## config.mk

```make
export PLATFORM = asap7
export DESIGN_NAME = booth_product_accum
export DESIGN_NICKNAME = d
export VERILOG_FILES = /design/src/rtl/booth_product_accum.sv
export SDC_FILE = /design/constraint.sdc
export NUM_CORES = 1
export LEC_CHECK = 0
export BUFFER_PORTS_ARGS = -buffer_cell BUFx2_ASAP7_75t_R
export CORE_MARGIN = 0.75
export CORE_UTILIZATION = 55
export CORNER = BC
export CTS_BUF_LIST = BUFx16f_ASAP7_75t_R
export CTS_CLUSTER_DIAMETER = 8
export DETAILED_ROUTE_END_ITERATION = 16
export GPL_TIMING_DRIVEN = 0
export MAX_ROUTING_LAYER = M5
export PLACE_DENSITY = 0.77
export SYNTH_ARGS = -nofsm -noshare
export SYNTH_HDL_FRONTEND = slang
export SYNTH_SLANG_ARGS = --single-unit
```

## constraint.sdc

```tcl
# times in ps, capacitances in fF
create_clock -name clk -period 330 [get_ports clk]
set_clock_uncertainty 10 [all_clocks]
set_input_delay 16.5 -clock clk [delete_from_list [all_inputs] [get_ports clk]]
set_output_delay 16.5 -clock clk [all_outputs]
set_load 1 [all_outputs]
```

## src/rtl/booth_product_accum.sv

```systemverilog
// booth_product_accum: sums blocks of BLOCK_LEN signed Booth products and
// hands each block sum downstream over a valid/accept handshake.
//
// Ports:
//   clk, rst_n          clock, asynchronous active-low reset
//   prod_in             signed product from the multiplier (2*OPERAND_BITS)
//   prod_ready          multiplier done level; rising edge = new product
//   clear               synchronous flush of all accumulation state
//   acc_out             signed block sum (ACC_BITS), stable while acc_valid
//   acc_valid           block result available
//   acc_accept          downstream takes result on acc_valid && acc_accept
//   count               products absorbed into the current block
//   overflow            sticky signed overflow within the current block
//   dropped             sticky: a product was lost (pending buffer full)
//
// Build option:
//   BOOTH_ACC_SAT_EN    when defined, overflowing adds clamp to the signed
//                       range instead of wrapping.
module booth_product_accum #(
    parameter int OPERAND_BITS = 4,
    parameter int ACC_BITS     = 16,
    parameter int BLOCK_LEN    = 4
) (
    input  logic                             clk,
    input  logic                             rst_n,
    input  logic [2*OPERAND_BITS-1:0]        prod_in,
    input  logic                             prod_ready,
    input  logic                             clear,
    output logic [ACC_BITS-1:0]              acc_out,
    output logic                             acc_valid,
    input  logic                             acc_accept,
    output logic [$clog2(BLOCK_LEN+1)-1:0]   count,
    output logic                             overflow,
    output logic                             dropped
);

    localparam int PW = 2 * OPERAND_BITS;
    localparam int CW = $clog2(BLOCK_LEN + 1);

    localparam logic [CW-1:0] CNT_FULL = CW'(BLOCK_LEN);
    localparam logic [CW-1:0] CNT_ONE  = CW'(1);

    typedef enum logic {
        ST_ACCUM = 1'b0,
        ST_HOLD  = 1'b1
    } state_e;

    state_e              state_q, state_d;
    logic [ACC_BITS-1:0] acc_q, acc_d;
    logic [CW-1:0]       cnt_q, cnt_d;
    logic                ovf_q, ovf_d;
    logic                drop_q, drop_d;
    logic                pend_v_q, pend_v_d;
    logic [PW-1:0]       pend_q, pend_d;
    logic                rdy_q;

    logic                cap;
    logic [ACC_BITS-1:0] add_b;
    logic [ACC_BITS-1:0] add_raw;
    logic                add_ovf;
    logic [ACC_BITS-1:0] add_res;
    logic [CW-1:0]       cnt_inc;

    function automatic logic [ACC_BITS-1:0] sext(input logic [PW-1:0] p);
        return ACC_BITS'($signed(p));
    endfunction

    // New product only on the rising edge of the done level.
    assign cap = prod_ready & ~rdy_q;

    // A waiting pending product always goes in ahead of a fresh capture,
    // so the adder operand is the pending entry whenever one exists.
    assign add_b   = pend_v_q ? sext(pend_q) : sext(prod_in);
    assign add_raw = acc_q + add_b;
    assign add_ovf = (acc_q[ACC_BITS-1] == add_b[ACC_BITS-1]) &&
                     (add_raw[ACC_BITS-1] != acc_q[ACC_BITS-1]);

`ifdef BOOTH_ACC_SAT_EN
    localparam logic [ACC_BITS-1:0] ACC_MAX = {1'b0, {(ACC_BITS-1){1'b1}}};
    localparam logic [ACC_BITS-1:0] ACC_MIN = {1'b1, {(ACC_BITS-1){1'b0}}};

    // Overflow direction follows the sign both operands share.
    always_comb begin
        add_res = add_raw;
        if (add_ovf) begin
            add_res = acc_q[ACC_BITS-1] ? ACC_MIN : ACC_MAX;
        end
    end
`else
    assign add_res = add_raw;
`endif

    assign cnt_inc = cnt_q + CNT_ONE;

    always_comb begin
        state_d  = state_q;
        acc_d    = acc_q;
        cnt_d    = cnt_q;
        ovf_d    = ovf_q;
        drop_d   = drop_q;
        pend_v_d = pend_v_q;
        pend_d   = pend_q;

        if (clear) begin
            state_d  = ST_ACCUM;
            acc_d    = '0;
            cnt_d    = '0;
            ovf_d    = 1'b0;
            drop_d   = 1'b0;
            pend_v_d = 1'b0;
        end else begin
            unique case (state_q)
                ST_ACCUM: begin
                    if (pend_v_q || cap) begin
                        acc_d = add_res;
                        ovf_d = ovf_q | add_ovf;
                        cnt_d = cnt_inc;
                        // Draining pending frees the slot for this cycle's cap.
                        if (pend_v_q) begin
                            pend_v_d = cap;
                            if (cap) begin
                                pend_d = prod_in;
                            end
                        end
                        if (cnt_inc == CNT_FULL) begin
                            state_d = ST_HOLD;
                        end
                    end
                end

                ST_HOLD: begin
                    if (acc_accept) begin
                        ovf_d = 1'b0;
                        if (pend_v_q) begin
                            acc_d = sext(pend_q);
                            cnt_d = CNT_ONE;
                            state_d = (CNT_ONE == CNT_FULL) ? ST_HOLD : ST_ACCUM;
                        end else begin
                            acc_d   = '0;
                            cnt_d   = '0;
                            state_d = ST_ACCUM;
                        end
                        pend_v_d = cap;
                        if (cap) begin
                            pend_d = prod_in;
                        end
                    end else if (cap) begin
                        if (pend_v_q) begin
                            drop_d = 1'b1;
                        end else begin
                            pend_v_d = 1'b1;
                            pend_d   = prod_in;
                        end
                    end
                end

                default: begin
                    state_d = ST_ACCUM;
                end
            endcase
        end
    end

    always_ff @(posedge clk or negedge rst_n) begin
        if (!rst_n) begin
            state_q  <= ST_ACCUM;
            acc_q    <= '0;
            cnt_q    <= '0;
            ovf_q    <= 1'b0;
            drop_q   <= 1'b0;
            pend_v_q <= 1'b0;
            pend_q   <= '0;
            rdy_q    <= 1'b0;
        end else begin
            state_q  <= state_d;
            acc_q    <= acc_d;
            cnt_q    <= cnt_d;
            ovf_q    <= ovf_d;
            drop_q   <= drop_d;
            pend_v_q <= pend_v_d;
            pend_q   <= pend_d;
            // Tracks the level even during clear so a held level is ignored.
            rdy_q    <= prod_ready;
        end
    end

    assign acc_out   = acc_q;
    assign acc_valid = (state_q == ST_HOLD);
    assign count     = cnt_q;
    assign overflow  = ovf_q;
    assign dropped   = drop_q;

endmodule

```

# Word level (Yosys, flattened, before mapping)
# Index checks and enable logic that the tools add are counted.
[classes] n_addsub=2 n_mul=0 div_mod_pow=0 n_lt_le_gt_ge=0 n_eq_ne=11 shifts=0 muxes=38 bitwise=5 n_reduce_logical=9
[op_table] cell="$mux W16" n=5
[op_table] cell="$mux W8" n=6
[op_table] cell="$pmux W16 S2" n=1
[op_table] cell="$mux W1" n=18
[op_table] cell="$add A16 B16 Y16" n=1
[op_table] cell="$pmux W8 S2" n=1
[op_table] cell="$mux W3" n=3
[op_table] cell="$ne A3 B3 Y1 const B" n=3
[op_table] cell="$ne A2 B2 Y1 const B" n=3
[op_table] cell="$pmux W1 S2" n=3
[op_table] cell="$pmux W3 S2" n=1
[op_table] cell="$reduce_bool A2 Y1" n=3
[op_table] cell="$reduce_and A5 Y1" n=1
[op_table] cell="$ne A4 B3 Y1 const B" n=1
[op_table] cell="$reduce_and A2 Y1" n=2
[op_table] cell="$reduce_and A4 Y1" n=1
[op_table] cell="$add A3 B1 Y3 const B" n=1
[op_table] cell="$eq A3 B3 Y1 const B" n=1
[op_table] cell="$ne A3 B2 Y1 const B" n=1
[op_table] cell="$not A1 Y1" n=3
[op_table] cell="$and A1 B1 Y1" n=1
[op_table] cell="$eq A1 B1 Y1" n=1
[op_table] cell="$logic_and A1 B1 Y1" n=1
[op_table] cell="$logic_or A1 B1 Y1" n=1
[op_table] cell="other kinds (2)" n=2
[word_totals] regBits=32 latch_bits=0 mem_bits_rw=0 rom_bits=0 in_bits=13 output_inout_bits=22 elab_cells=73 n_memories=0

# Logic depth before layout (Yosys ltp)
[depth] depth_word=8 ltp_mapped=12 ltp_nobuf=11

# Worst setup path after synthesis
# No wires, ideal clock.
[synth_timing] kind="register to register" from="register pend_v_q" to="register acc_q[10] (netlist: acc_out[10])" setup_ps=15.4 arrival_ps=270.9 required_time_ps=304.6 path_slack_ps=33.7 path_stages_with_launch=13 n_path_buf=1 period_less_slack_ps=296.3 path_cell_list="DFFASRHQNx1 > BUFx6f > NAND2x1 > AO21x2 > FAx1 > NOR2x1 > OA31x2 > MAJx2 > OA21x2 > OAI21x1 > XNOR2x2 > AO21x1 > AOI22x1"
[synth_via] elab_chain_cells=5 word_cells_on_any_way=10 cone_classes="1 x add/sub; 1 x eq/ne; 6 x mux; 2 x reduce/logical"
[synth_lines] element="start: declaration" line_no="53" source="logic pend_v_q, pend_v_d;"
[synth_lines] element="start signal: assignment" line_no="180" source="pend_v_q <= pend_v_d;"
[synth_lines] element="$mux W16" line_no="73" source="assign add_b = pend_v_q ? sext(pend_q) : sext(prod_in);"
[synth_lines] element="$add A16 B16 Y16" line_no="74" source="assign add_raw = acc_q + add_b;"
[synth_lines] element="$mux W16" line_no="114" source="if (pend_v_q || cap) begin"
[synth_lines] element="$pmux W16 S2" line_no="112" source="unique case (state_q)"
[synth_lines] element="$mux W16" line_no="104" source="if (clear) begin"
[synth_lines] element="end signal: assignment" line_no="167" source="acc_q <= '0;"
[synth_lines] element="end signal: assignment" line_no="176" source="acc_q <= acc_d;"
[synth_lines] element="end: declaration" line_no="49" source="logic [ACC_BITS-1:0] acc_q, acc_d;"
# Parallel ways exist; a longest one is shown, timed or not. The select of a mux whose other input is x is not followed.
# A chain may end at the register's enable or synchronous reset.

# Final worst setup path
# Same ends and word-level chain as after synthesis.

==> flow_metrics.env <==
export IMPL_cellLeakagePower_nw=26.5
export IMPL_grt_pass1_wl_mm=1.32
export IMPL_final_layout_size_suffix_gt1_share_pct=39.5
export IMPL_vias=3061
export IMPL_finalNetCount=396
export IMPL_synth_top_cell_area_share_pct=31.7
export IMPL_synth_avg_cell_area_um2=0.129
export IMPL_endpoint_kind="flop"
export IMPL_hpwl_um=565
export IMPL_root_buffer="BUFx16f"
export IMPL_m4_wirelength_um=59
export IMPL_synth_top_cell_by_area="DFFASRHQNx1"
export IMPL_hold_viol=0
export IMPL_ys_seq_area_share_pct=31.7
export IMPL_cts_buffer_depth=2
export IMPL_rr_endpoint="acc_out[10]$_DFFE_PN0P_"
export IMPL_finalCritPeriodShare_pct=96.7
export IMPL_hp_start="acc_accept"
export IMPL_max_slew_margin_rel_pct=64.2
export IMPL_num_antenna_cells=0
export IMPL_grt_pass1_vias=2934
export IMPL_start_kind="flop"
export IMPL_rows=30
export IMPL_fp_dieW_um=9.84
export IMPL_syn_inst=297
export IMPL_syn_cell_area_um2=38.2
export IMPL_antenna_left=0
export IMPL_grt_max_degree=33
export IMPL_placed_cell_area_um2=43.8
export IMPL_synthTopCellsByArea="DFFASRHQNx1, OA21x2, AO21x1"
export IMPL_whs_ps=0.571
export IMPL_route_detailed_drc=0
export IMPL_initial_core_util_pct=56.8
export IMPL_tightestPinTransition_ps=115
export IMPL_pin_count=35
export IMPL_grt_overflow=0
export IMPL_wl_um=773
export IMPL_reg2reg_setup_slack_ps=11
export IMPL_crit_type="reg2reg"
export IMPL_area_delta_synth_final_pct=21.6
export IMPL_wl_m3_um=392
export IMPL_cp_top_family="compound AO/OA/AOI/OAI gates"
export IMPL_holdPathEnd="count[1]$_DFFE_PN0P_"
export IMPL_yosysUniqueCellTypes=41
export IMPL_critPathArrivalTime_ps=325
export IMPL_first_pass_iters=4
export IMPL_die_h_um=9.84
export IMPL_drtIter0Drc=34
export IMPL_synth_seq_cells=32
export IMPL_yosysWarnings=1
export IMPL_clkLatencyLatePin_ps=31
export IMPL_wl_m2_um=302
export IMPL_maxCapViolations=0
export IMPL_slew_violations=0
export IMPL_crit_path_max_fanout=10
export IMPL_crit_start="pend_v_q$_DFFE_PN0P_"
export IMPL_io_buffers=33
export IMPL_worst_path_buf_inv=1
export IMPL_post_cts_resized=0
export IMPL_fmax_mhz=3130
export IMPL_slowest_stage="DFFASRHQNx1"
export IMPL_cts_clk_slew_worst_paths_ps=8
export IMPL_fin_crit_ps=319
export IMPL_die_area_um2=96.8
export IMPL_tns_ps=0
export IMPL_ff2ff_path_depth=12
export IMPL_place_congestion=0.664
export IMPL_min_path_cells=3
export IMPL_core_um2=67.4
export IMPL_post_drt_via_cell_ratio=6.93
export IMPL_worstPathCellList="BUFx6f > NAND2x1 > AO21x2 > FAx1 > NOR2x1 > OA31x2 > MAJx2 > OA21x2 > OAI21x1 > XNOR2x2 > AO21x1 > AOI22x1"
export IMPL_rsz0062_at_grt="false"
export IMPL_status="complete, no violations"
export IMPL_hp_class="in2reg"
export IMPL_ir_drop_mv=4.23
export IMPL_cts_buffers=5
export IMPL_grt_usage_pct=13.4
export IMPL_top_layer="M5"
export IMPL_post_drt_wl_per_cell_um=1.75
export IMPL_htreeDepth=2
export IMPL_critical_path_required_ps=336
export IMPL_rr_startpoint="pend_v_q$_DFFE_PN0P_"
export IMPL_power_density_nw_per_um2=15100
export IMPL_clock_sinks=32
export IMPL_final_area_um2=46.5
export IMPL_fin_util_pct=69.0
export IMPL_cpPeakStageDelay_ps=56
export IMPL_setup_violations=0
export IMPL_cts_tree="built"
timing repair:
action | in CTS | in global routing
hold buffers | 14 | 0
setup buffers | 0 | 0
hold endpoints to repair | 43 | 0
through the flow:
stage               power [W]  worst slack [ps]  instances
CTS                  0.000704              12.3        442
finish               0.000704              10.8        442
global route         0.000726              1.78        442
detailed placement   0.000493              14.8        421
global placement     0.000490              17.3        421
floorplan            0.000440              33.7        328
layout by cell type, fill, tap and decap left out, types with 2 or more instances in the layout:
cell and instances:
OR4x1 6, BUFx6f 2, AOI22x1 5, OA31x2 2, NAND2x1 21, AND3x1 11
TIEHIx1 32, NOR2x1 8, DFFASRHQNx1 32, XNOR2x2 10, AO22x1 3, AO21x1 22
BUFx16f 5, MAJx2 4, AND2x2 12, AND5x1 5, BUFx2 64, INVx2 3
AO32x1 7, AOI211x1 2, NAND3x1 3, AO21x2 3, AND4x1 2, OA21x2 24
OR3x1 9, OR2x2 11, AO221x1 2, OA211x2 5, AOI21x1 7, OAI21x1 11
OR5x1 4, INVx1 34, XNOR2x1 2
state kept, by name (all words and copies together) (netlist names):
signal     flops
acc_out       16
acc_valid      1
count          3
dropped        1
overflow       1
pend_q         8
pend_v_q       1
rdy_q          1
layout make-up:
class | instances | area (um2)
clock buffers | 5 | 1.60
inverters | 35 | 1.55
repair buffers | 47 | 3.43
plain buffers | 19 | 1.53
well taps | 60 | 1.75
flip-flops and latches | 32 | 12.1
tie cells | 32 | 1.40
clock inverters | 2 | 0.117
fillers | 402 | 20.9
multi-input cells | 210 | 23.0
cells by family (layout without fill, tap and decap cells):
| kind of cell | count (synthesis) | after routing | synth area share [%] |
|---|---|---|---|
| other | 1 | 32 | 0.114 |
| buffers and inverters | 54 | 108 | 8.04 |
| AO/OA/AOI/OAI | 97 | 97 | 28.9 |
| AND/OR/NAND/NOR | 95 | 95 | 23.8 |
| adder cells (fa/ha/maj) | 5 | 5 | 1.91 |
| flip-flops | 32 | 32 | 31.7 |
| XOR/XNOR | 13 | 13 | 5.53 |
how the worst max path moves through the flow:
| stage | endpoint | cells past startpoint | slack [ps] |
|---|---|---|---|
| 5_1_grt | acc_out[10]$_DFFE_PN0P_ | 12 | 2 |
| 3_5_place_dp | acc_out[10]$_DFFE_PN0P_ | 12 | 15 |
| 3_3_place_gp | acc_out[10]$_DFFE_PN0P_ | 12 | 17 |
| 6_report | acc_out[10]$_DFFE_PN0P_ | 12 | 11 |
| 4_1_cts | acc_out[10]$_DFFE_PN0P_ | 12 | 12 |
| 2_1_floorplan | acc_out[10]$_DFFE_PN0P_ | 12 | 34 |
worst reg2reg max path, stage by stage, from the launching register on:
cell and delay, ps:
DFFASRHQNx1 56, BUFx6f 25, NAND2x1 9, AO21x2 19, FAx1 31, NOR2x1 16
OA31x2 20, MAJx2 24, OA21x2 22, OAI21x1 16, XNOR2x2 29, AO21x1 16
AOI22x1 11
synthesized netlist by cell type, drive strengths merged:
master	count
AND2	13
AND3	11
AND4	2
AND5	5
AO21	25
AO211	1
AO22	4
AO221	2
AO32	7
AOI21	7
AOI211	2
AOI22	5
BUF	19
DFFASRHQN	32
FA	1
INV	35
MAJ	4
NAND2	22
NAND3	3
NOR2	8
NOR3	1
OA21	24
OA211	5
OA22	1
OA31	2
OAI21	11
OAI22	1
OR2	11
OR3	9
OR4	6
OR5	4
TIEHI	1
XNOR2	12
XOR2	1
power by group:
part           total, W  switching [W]  internal (W)
logic          0.000323       0.000162      0.000161
clock network  0.000207      0.0000673      0.000139
registers      0.000174      0.0000236      0.000151
total          0.000704       0.000253      0.000451
per-layer routing:
metal / global-route usage [%] / up-vias
M7: - / -
M1: - / 1174
M5: 2.65 / 0
M6: - / 0
M4: 2.17 / 23
M2: 23.6 / 1710
M3: 21.4 / 154
(Power assumes the default switching activity.)
